<file path="src/rtl/mem_wait_arbiter.sv">
// Arbitrates one RAM port between an instruction and a data requester (data wins ties).
// Latency: request seen in IDLE, completion LAT+1 cycles later (LAT+2 cycles incl. the IDLE cycle).
// Backpressure: the requester is stalled (iwait/dwait) until its completion cycle; a dropped request aborts.
module mem_wait_arbiter #(
  parameter int LAT      = 2,
  parameter int CNT_BITS = 4,
  parameter int ADDR_W   = 32
) (
  input  logic                CLK,
  input  logic                nRST,
  input  logic                iREN,
  input  logic [ADDR_W-1:0]   iaddr,
  input  logic                dREN,
  input  logic                dWEN,
  input  logic [ADDR_W-1:0]   daddr,
  output logic                ramREN,
  output logic                ramWEN,
  output logic [ADDR_W-1:0]   ramaddr,
  output logic                iwait,
  output logic                dwait,
  output logic [CNT_BITS-1:0] wcount
);

  typedef enum logic {
    IDLE   = 1'b0,
    ACCESS = 1'b1
  } state_t;

  localparam logic [CNT_BITS-1:0] LAT_C = CNT_BITS'(LAT);

  state_t              state_q;
  logic                gd_q;
  logic [CNT_BITS-1:0] cnt_q;

  logic d_req;
  logic g_req;
  logic in_access;
  logic at_lat;

  assign d_req     = dREN | dWEN;
  assign g_req     = gd_q ? d_req : iREN;
  assign in_access = (state_q == ACCESS);
  assign at_lat    = (cnt_q == LAT_C);

  // Arbitration, wait-state counting, completion and abort handling.
  always_ff @(posedge CLK or negedge nRST) begin
    if (!nRST) begin
      state_q <= IDLE;
      gd_q    <= 1'b0;
      cnt_q   <= '0;
    end else if (state_q == IDLE) begin
      cnt_q <= '0;
      if (d_req) begin
        state_q <= ACCESS;
        gd_q    <= 1'b1;
      end else if (iREN) begin
        state_q <= ACCESS;
        gd_q    <= 1'b0;
      end
    end else begin
      // Completion (count reached LAT) or abort (granted side withdrew): back to IDLE.
      if (!g_req || at_lat) begin
        state_q <= IDLE;
        cnt_q   <= '0;
      end else begin
        cnt_q <= cnt_q + CNT_BITS'(1);
      end
    end
  end

  // RAM strobes and address follow the granted side's live inputs during ACCESS.
  always_comb begin
    ramREN  = 1'b0;
    ramWEN  = 1'b0;
    ramaddr = '0;
    if (in_access) begin
      if (gd_q) begin
        ramWEN  = dWEN;
        ramREN  = dREN & ~dWEN;
        ramaddr = daddr;
      end else begin
        ramREN  = iREN;
        ramaddr = iaddr;
      end
    end
  end

  // Stall each side unless this is its completion cycle.
  always_comb begin
    iwait = iREN  & ~(in_access & ~gd_q & at_lat);
    dwait = d_req & ~(in_access &  gd_q & at_lat);
  end

  assign wcount = cnt_q;

endmodule

</file>
<file path="config.mk">
export PLATFORM = ihp-sg13g2
export DESIGN_NAME = mem_wait_arbiter
export DESIGN_NICKNAME = d
export VERILOG_FILES = /design/src/rtl/mem_wait_arbiter.sv
export SDC_FILE = /design/constraint.sdc
export NUM_CORES = 1
export LEC_CHECK = 0
export BUFFER_PORTS_ARGS = -buffer_cell sg13g2_buf_2
export CAP_MARGIN = 25
export CORE_MARGIN = 35
export CORE_UTILIZATION = 38
export DETAILED_ROUTE_END_ITERATION = 12
export PLACE_DENSITY = 0.83
export SLEW_MARGIN = 20
export SYNTH_ARGS = -nofsm -noshare
export SYNTH_HDL_FRONTEND = slang
export SYNTH_SLANG_ARGS = --single-unit
export TNS_END_PERCENT = 1
</file>
<file path="constraint.sdc">
create_clock -name CLK -period 1.06 [get_ports CLK]
set_input_delay 0.265 -clock CLK [delete_from_list [all_inputs] [get_ports CLK]]
set_output_delay 0.265 -clock CLK [all_outputs]
set_load 0.02 [all_outputs]
</file>
==> results of run 1 <==
[cells by family (layout without fill, tap and decap cells)]
| logic type | count (synthesis) | in the layout | synth area share |
|---|---|---|---|
| flip-flops | 6 | 6 | 0.1866 |
| XOR/XNOR | 3 | 3 | 0.02765 |
| multiplexers | 32 | 32 | 0.3687 |
| buffers and inverters | 11 | 126 | 0.08756 |
| AND/OR/NAND/NOR | 48 | 48 | 0.2707 |
| AO/OA/AOI/OAI | 9 | 9 | 0.05873 |
[sequential cells by signal, indices dropped and copies added, names as in the netlist]
name / count
in_access: 1
gd_q: 1
wcount: 4
[timing repair]
action	in CTS	in global routing
setup endpoints to repair	36	36
hold buffers	0	0
gates resized for setup	26	19
pin swaps	0	5
setup buffers	0	0
[metal layers]
metal   track usage  wire (um)  vias to the layer above
Metal1            -          -                      599
Metal2       0.1290       4809                      624
Metal4            0        201                        0
Metal3       0.1018       4445                       38
Metal5            0          0                        -
[where the power goes]
group,switching [mW],internal (mW),total [mW]
registers,0.0853,0.403,0.488
clock network,0.0594,0.0558,0.115
logic,1.19,1.69,2.88
[layout make-up]
| class | count | area [um2] |
|---|---|---|
| repair buffers | 121 | 1584 |
| flip-flops and latches | 6 | 297.6 |
| fillers | 144 | 821.9 |
| multi-input cells | 92 | 1149 |
| inverters | 2 | 10.89 |
| clock buffers | 3 | 27.22 |
[worst max path at each step]
stage	endpoint	slack, ns
final	ramaddr[22]	-0.13
after CTS	ramaddr[29]	-0.08
after detailed placement	ramaddr[29]	-0.001
after global placement	ramaddr[30]	0.02
after global routing	ramaddr[30]	-0.17
after floorplan	ramREN	0.11
[cell usage after synthesis, types with 2 or more instances]
cell      count  area share
buf_2         4       0.023
dfrbpq_1      6        0.19
nor2_1        4       0.018
nor2b_1       5       0.029
and2_1       36        0.21
xor2_1        3       0.028
mux2_1       32        0.37
buf_1         3       0.014
o21ai_1       3       0.017
inv_1         2      0.0069
a21oi_1       3       0.017
[through the flow]
step	util	power [mW]	cells	hold WS, ns	setup slack (ns)
after floorplan	-	1.779	109	0.3439	0.1060
after CTS	0.7374	3.027	224	0.3342	-0.08236
after detailed placement	0.6586	2.463	221	0.3216	-0.001290
after global routing	0.7887	3.598	224	0.3321	-0.1743
final	0.7887	3.482	224	0.3351	-0.1262
after global placement	0.6586	2.441	221	0.3059	0.02461
==> metrics.md, run 1 <==
| Metric | Value |
|---|---|
| Post-Syn Nets | 178 |
| Commonest non-fill, non-tap cell in the layout | buf_2 |
| Final WL | 9.456 mm |
| Vias per cell | 5.629 |
| Most frequent cells in the layout | buf_2 (86), buf_8 (34), and2_1 (33) |
| Total number of vias | 1261 |
| Slew HR | 0.9124 |
| Clock period minus final worst setup slack | 1.186 ns |
| Initial Utilization | 0.4049 |
| Crit. path cell count | 4 |
| Tap cell count | 0 |
| R2R cell count | 4 |
| Area Growth Syn to Fin | 94.82% |
| CTS buffer count | 3 |
| Library cells used by synthesis | 19 |
| Number of max-fanout violations in the final report | 0 |
| Req. time, crit path | 0.79 ns |
| CP delay by family, top | flip-flops |
| CTS tree | done |
| Vias in the first global route | 1156 |
| Setup WS post-layout | -0.1262 ns |
| CP Class | reg2out |
| CP dominant cell by count | buf_8 |
| Final GP Congestion | 0.6281 |
| Worst R2R Start | gd_q |
| Post-route cell area | 0.003068 mm2 |
| DP Wirelength | 7.031 mm |
| Min-Delay Path Class | in2async |
| Seq/Total Area, Yosys | 0.1866 |
| Main synth FF type | dfrbpq_1 |
| Remaining antenna violation count after routing | 0 |
| Critical path origin | gd_q |
| Crit path cell chain | buf_8, mux2_1, and2_1, buf_8 |
| DRC | 0 |
| Cells after synthesis | 109 |
| Share of layout cells above drive strength 1 | 0.5580 |
| Maximum capacitance violations | 0 |
| FP Rows | 16 |
| Grt ovf | 0 |
| Mapped Area | 0.001575 mm2 |
| Critical path data arrival time | 0.92 ns |
| Synth Register Bits | 6 |
| Root buffer cell | buf_2 |
| CORE AREA | 0.003890 mm2 |
| Slew Limit Fails | 0 |
| IO buf count | 108 |
| Crit Path Max Fanout | 8 |
| Startpoint types | flop |
| CP peak stage delay | 0.27 ns |
| Max Root-Sink Buffers | 2 |
| Setup TNS Final | -3.461 ns |
| Clk slew on worst S/H paths | 0.05 ns |
| Peak supply drop | 7.473 mV |
| Initial antenna violation count | 0 |
| Worst skew pair latency | 0.15 ns |
| Die Ht | 134.4 um |
| CTS Sinks | 6 |
| CP bufs+invs | 2 |
| First-pass GRT wire length | 10.56 mm |
| Flop2flop setup slack | 0.09 ns |
| Die width | 134.4 um |
| Power density over the cells | 1135 mW/mm2 |
| Htree depth | 1 |
| GRT Util Overall | 0.05706 |
| RSZ-0062 raised after global routing | true |
| Number of I/O pins | 109 |
| Warning count from the yosys run | 1 |
| Hold violation total from the final report | 0 |
| Number of diodes | 0 |
| Critical Path Sink Type | output pin |
| Static Leakage | 95.19 nW |
| Worst-Margin Slew | 0.2196 ns |
| Net count, final | 295 |
| DR iter-0 viols | 159 |
| Largest net degree at the start of global routing | 9 |
| Mean Syn Cell Area | 14.45 um2 |
| Routed wire per std cell | 42.21 um |
| Die area | 0.01806 mm2 |
| Final worst path period share | 1.119 |
| DP Area | 0.002562 mm2 |
| Max Fclk | 843.0 MHz |
| Clock Skew | 0.008800 ns |
| DRT Pass-1 Iters | 4 |
| Crit path max-delay cell type | dfrbpq_2 |
| Failing checks | negative setup slack |
| Reg-to-Reg End | wcount[0] |
| Final Setup Violations | 36 |
| Status | finished with violations |
Note: power is estimated with default switching activity, not from simulation.
==> run 2, diff against run 1 <==
- MAX_ROUTING_LAYER: default -> Metal4
==> run 2 against run 1 <==
The flow still finishes with violations (negative setup slack). Clock power barely moved. Register-to-register slack improved by 0.02 ns. Die area did not move. Global-route usage rose by 2.2 points. Design area did not move. Fmax barely moved. Setup slack barely moved. Sequential share of layout area did not move. Sequential cell count did not move.
==> metrics.md, run 2 (synthesis gave the netlist of run 1 again) <==
| Metric | Value |
|---|---|
| Peak supply drop | 7.395 mV |
| Critical Path Sink Type | output pin |
| CP dominant cell by count | buf_8 |
| Most frequent cells in the layout | buf_2 (86), buf_8 (34), and2_1 (33) |
| First-pass GRT wire length | 10.53 mm |
| Slew Limit Fails | 0 |
| CTS Sinks | 6 |
| Net count, final | 295 |
| Final GP Congestion | 0.7917 |
| Die Ht | 134.4 um |
| IO buf count | 108 |
| Vias in the first global route | 1161 |
| Max Root-Sink Buffers | 2 |
| Die area | 0.01806 mm2 |
| Register area | 297.6 um2 |
| Worst skew pair latency | 0.15 ns |
| DRC | 0 |
| CORE AREA | 0.003890 mm2 |
| Largest register FFs | 4 |
| Hold Buf Count CTS | 0 |
| Wl on Metal2 | 4.736 mm |
| Clock period minus final worst setup slack | 1.187 ns |
| Crit path cell chain | buf_8, mux2_1, and2_1, buf_8 |
| Area Growth Syn to Fin | 94.82% |
| Initial antenna violation count | 0 |
| Total number of vias | 1240 |
| Worst-Margin Slew | 0.2021 ns |
| Final WL | 9.412 mm |
| Fillers | 144 |
| Number of max-fanout violations in the final report | 0 |
| Final worst path period share | 1.119 |
| DP Wirelength | 7.031 mm |
| Setup WS post-layout | -0.1266 ns |
| DR iter-0 viols | 179 |
| FP Rows | 16 |
| CTS tree | done |
| Min-Delay Path Class | reg2reg |
| Commonest non-fill, non-tap cell in the layout | buf_2 |
| Post-route cell area | 0.003068 mm2 |
| Die width | 134.4 um |
| DP Area | 0.002562 mm2 |
| Initial Utilization | 0.4049 |
| Hold violation total from the final report | 0 |
| Root buffer cell | buf_2 |
| CTS buffer count | 3 |
| Failing checks | negative setup slack |
| Req. time, crit path | 0.79 ns |
| Crit Path Max Fanout | 7 |
| Htree depth | 1 |
| Hold Slack | 0.3331 ns |
| Share of layout cells above drive strength 1 | 0.5580 |
| Number of diodes | 0 |
| WL Metal3 | 4.438 mm |
| Clock Skew | 0.01004 ns |
| Max Fclk | 842.8 MHz |
| Maximum capacitance violations | 0 |
| Tap cell count | 0 |
| Final core utilization | 0.7887 |
| Static Leakage | 95.19 nW |
| Remaining antenna violation count after routing | 0 |
| Status | finished with violations |
| Number of I/O pins | 109 |
| Final Setup Violations | 36 |
| Startpoint types | flop |
| Critical path data arrival time | 0.92 ns |
| Crit path max-delay cell type | dfrbpq_2 |
| Largest net degree at the start of global routing | 9 |
| DRT Pass-1 Iters | 4 |
| Power density over the cells | 1126 mW/mm2 |
| CP peak stage delay | 0.27 ns |
| Slew HR | 0.9194 |
| Vias per cell | 5.536 |
| Clk slew on worst S/H paths | 0.05 ns |
| Routed wire per std cell | 42.02 um |
| Pre-CTS setup slack | -0.001290 ns |
| Metal4 routed WL | 238 um |
| GRT Util Overall | 0.07897 |
| CP Class | reg2out |
| Grt ovf | 0 |
| RSZ-0062 raised after global routing | true |
| Footprint of the multi-input gates | 0.001149 mm2 |
==> run 2: worst max-delay path, delay by kind of cell, from the launching register on <==
kind	cells	cell delay, ns
multiplexers	1	0.18
AND/OR/NAND/NOR	1	0.11
buffers and inverters	2	0.21
flip-flops	1	0.27
==> run 2: worst paths after layout <==
check,from,end,slack [ns],cells past startpoint
min,wcount[0],wcount[0],0.33,1
max in group asynchronous,nRST,wcount[1],0.69,1
min reg2reg,wcount[0],wcount[0],0.33,1
max,gd_q,ramaddr[30],-0.13,4
min in group asynchronous,nRST,gd_q,0.34,1
max reg2reg,gd_q,wcount[0],0.11,4
==> run 2: cell type report <==
type,count,area share
Timing Repair Buffer,121,0.5163
Multi-Input combinational cell,92,0.3743
Sequential cell,6,0.09698
Clock buffer,3,0.008870
Inverter,2,0.003548
==> run 2: routing by layer <==
layer	vias up	track usage	share of wire
Metal5	-	-	0
Metal4	0	0	0.025
Metal3	44	0.1018	0.47
Metal2	598	0.1290	0.50
Metal1	598	-	-
==> run 2: timing repair <==
| action | CTS | global route |
|---|---|---|
| pin swaps | 0 | 5 |
| resized for setup | 26 | 19 |
| setup buffers | 0 | 0 |
| setup endpoints to repair | 36 | 36 |
==> run 2: where the power goes <==
group | switching (mW) | internal [mW]
Sequential | 0.0852 | 0.403
Combinational | 1.16 | 1.69
Clock | 0.0579 | 0.0557
Total | 1.31 | 2.15
==> run 2: through the flow <==
| step | cells | setup TNS [ns] | power, mW |
|---|---|---|---|
| 6_report | 224 | -3.357 | 3.454 |
| 5_1_grt | 224 | -5.120 | 3.599 |
| 4_1_cts | 224 | -1.947 | 3.027 |
| 3_5_place_dp | 221 | -0.002369 | 2.463 |
| 3_3_place_gp | 221 | 0 | 2.441 |
| 2_1_floorplan | 109 | 0 | 1.779 |
==> run 3, diff against run 2 <==
- ABC_AREA: default -> 1
- CELL_PAD_IN_SITES_DETAIL_PLACEMENT: default -> 1
- CELL_PAD_IN_SITES_GLOBAL_PLACEMENT: default -> 2
- CORE_MARGIN: 35 -> default
- CORE_UTILIZATION: 38 -> 14
- PLACE_DENSITY: 0.83 -> default
- PLACE_DENSITY_LB_ADDON: default -> 0.1
==> run 3 against run 2 <==
The run still ends with negative setup slack unresolved. Clock skew decreased by 0.0086 ns. Final cell count grew 21%. Sequential cell count stayed put. Via count fell by 3.5%. Global-route usage shrank 1.3 points. Routed wire length shrank 33%. Highest routed layer is now Metal3. Register-to-register slack better by 0.09 ns. Sequential power decreased by 9.6%. Hold slack worse by 0.0068 ns.
==> metrics.md, run 3 <==
| Metric | Value |
|---|---|
| Hold violation total from the final report | 0 |
| Crit Path Max Fanout | 7 |
| Worst-Margin Slew | 0.1097 ns |
| Post-placement cell count | 261 |
| Static Leakage | 395.1 nW |
| CTS tree | done |
| Max Fclk | 874.8 MHz |
| Final GP Congestion | 0.6348 |
| RSZ-0062 raised after global routing | true |
| Root buffer cell | buf_4 |
| Most frequent cells in the layout | buf_2 (111), inv_1 (39), o21ai_1 (34) |
| Final core utilization | 0.2997 |
| Die width | 132.8 um |
| Post-route cell area | 0.002760 mm2 |
| Grt ovf | 0 |
| DP Area | 0.002410 mm2 |
| GRT Util Overall | 0.06621 |
| Number of diodes | 0 |
| Total number of vias | 1197 |
| Final cell count without fillers | 271 |
| Number of I/O pins | 109 |
| Die Ht | 132.8 um |
| Final Setup Violations | 34 |
| Req. time, crit path | 0.79 ns |
| DRC | 0 |
| Most common library cells after synthesis | nand2_1 (40), inv_1 (39), o21ai_1 (34) |
| Wl on Metal2 | 3.871 mm |
| Min-Delay Path Class | reg2reg |
| Footprint of the multi-input gates | 874.5 um2 |
| Library cells used by synthesis | 17 |
| FP Rows | 25 |
| Largest net degree at the start of global routing | 9 |
| Routed wire per std cell | 23.15 um |
| CTS Sinks | 6 |
| Metal4 routed WL | 0 um |
| Fillers | 744 |
| Number of max-fanout violations in the final report | 0 |
| Register area | 301.2 um2 |
| Die area | 0.01764 mm2 |
| Power density over the cells | 988.6 mW/mm2 |
| IO buf count | 108 |
| Slew Limit Fails | 0 |
| DRT Pass-1 Iters | 4 |
| Slew HR | 0.9563 |
| Maximum capacitance violations | 0 |
| Clk slew on worst S/H paths | 0.03 ns |
| Mean Syn Cell Area | 9.235 um2 |
| Cells after synthesis | 145 |
| Peak supply drop | 6.531 mV |
| First-pass GRT wire length | 9.237 mm |
| Vias in the first global route | 1324 |
| Commonest non-fill, non-tap cell in the layout | buf_2 |
| Synth Register Bits | 6 |
| Most numerous cell in the Yosys netlist | nand2_1 |
| Remaining antenna violation count after routing | 0 |
| Top cell type's share of synthesized area | 0.2304 |
| Clock period minus final worst setup slack | 1.143 ns |
| Htree depth | 1 |
| Final worst path period share | 1.078 |
| Mapped Area | 0.001339 mm2 |
| Post-Syn Nets | 214 |
| Cell taking the most area after synthesis | o21ai_1 |
| Worst skew pair latency | 0.16 ns |
| Critical Path Sink Type | output pin |
| Share of layout cells above drive strength 1 | 0.5867 |
| Clock Skew | 0.001417 ns |
| Tap cell count | 0 |
| Initial Utilization | 0.1454 |
| Critical path data arrival time | 0.88 ns |
| Area Growth Syn to Fin | 106.1% |
| CTS buffer count | 3 |
| Final WL | 6.275 mm |
| Pre-CTS setup slack | 0.02225 ns |
| Vias per cell | 4.417 |
| Max Root-Sink Buffers | 2 |
| Setup WS post-layout | -0.08314 ns |
| CP Class | reg2out |
| Initial antenna violation count | 0 |
| Failing checks | negative setup slack |
| Top sig layer | Metal3 |
| Status | finished with violations |
| Seq/Total Area, Yosys | 0.2195 |
| Largest cells by area after synthesis | o21ai_1 (23%), dfrbpq_1 (22%), nand2_1 (22%) |
| DR iter-0 viols | 59 |
| DP Wirelength | 5.579 mm |
| Main synth FF type | dfrbpq_1 |
| WL Metal3 | 2.403 mm |
| Startpoint types | flop |
| CORE AREA | 0.009208 mm2 |
| Net count, final | 342 |
| Warning count from the yosys run | 1 |
| Largest register FFs | 4 |
==> run 3: routing by layer <==
metal | GRT usage | up-vias
Metal1 | - | 691
Metal2 | 0.1303 | 506
Metal3 | 0.06782 | 0
Metal4 | 0 | 0
Metal5 | - | -
==> run 3: cell families after synthesis <==
| logic type | after synthesis | share of synthesized area |
|---|---|---|
| AND/OR/NAND/NOR | 53 | 0.2995 |
| XOR/XNOR | 2 | 0.02168 |
| buffers and inverters | 46 | 0.2005 |
| flip-flops | 6 | 0.2195 |
| AO/OA/AOI/OAI | 38 | 0.2588 |
==> run 3: final timing paths <==
kind                       startpoint          to  slack (ns)  cells after the start
setup / recovery            in_access  ramaddr[8]       -0.08                      7
hold / removal                   gd_q        gd_q        0.33                      2
setup reg to reg            in_access   wcount[1]        0.20                      7
hold reg to reg                  gd_q        gd_q        0.33                      2
max in group asynchronous        nRST   in_access        0.70                      1
min in group asynchronous        nRST   wcount[1]        0.34                      1
==> run 3: what timing repair did <==
item | 4_1_cts | 5_1_grt
cloned | 0 | 0
setup endpoints to repair | 36 | 36
resized for setup | 43 | 9
setup buffers | 4 | 3
pin swaps | 2 | 2
hold buffers | 0 | 0
==> run 3: through the flow <==
stage / hold slack (ns) / total power, mW / setup TNS, ns
floorplan: 0.3061 / 1.363 / 0
global placement: 0.3341 / 2.229 / 0
detailed placement: 0.3340 / 2.217 / 0
CTS: 0.3359 / 2.710 / -2.984
global route: 0.3405 / 2.944 / -4.176
finish: 0.3263 / 2.728 / -1.988
==> run 3: power by group <==
part | switching, mW | internal, mW
Clock | 0.0513 | 0.103
Combinational | 1.16 | 0.969
Sequential | 0.0374 | 0.404
==> run 3: area by class of cell <==
type | instances | share of cell area
Multi-Input combinational cell | 93 | 0.3169
Inverter | 40 | 0.08087
Timing Repair Buffer | 129 | 0.4773
Clock buffer | 3 | 0.01578
Sequential cell | 6 | 0.1091
==> run 3: worst max-delay path: stages (launching register included) <==
cell and delay, ns:
dfrbpq_2 0.21, inv_4 0.03, nor2_2 0.08, buf_8 0.12
buf_8 0.08, nand2_2 0.04, o21ai_1 0.04, buf_2 0.13
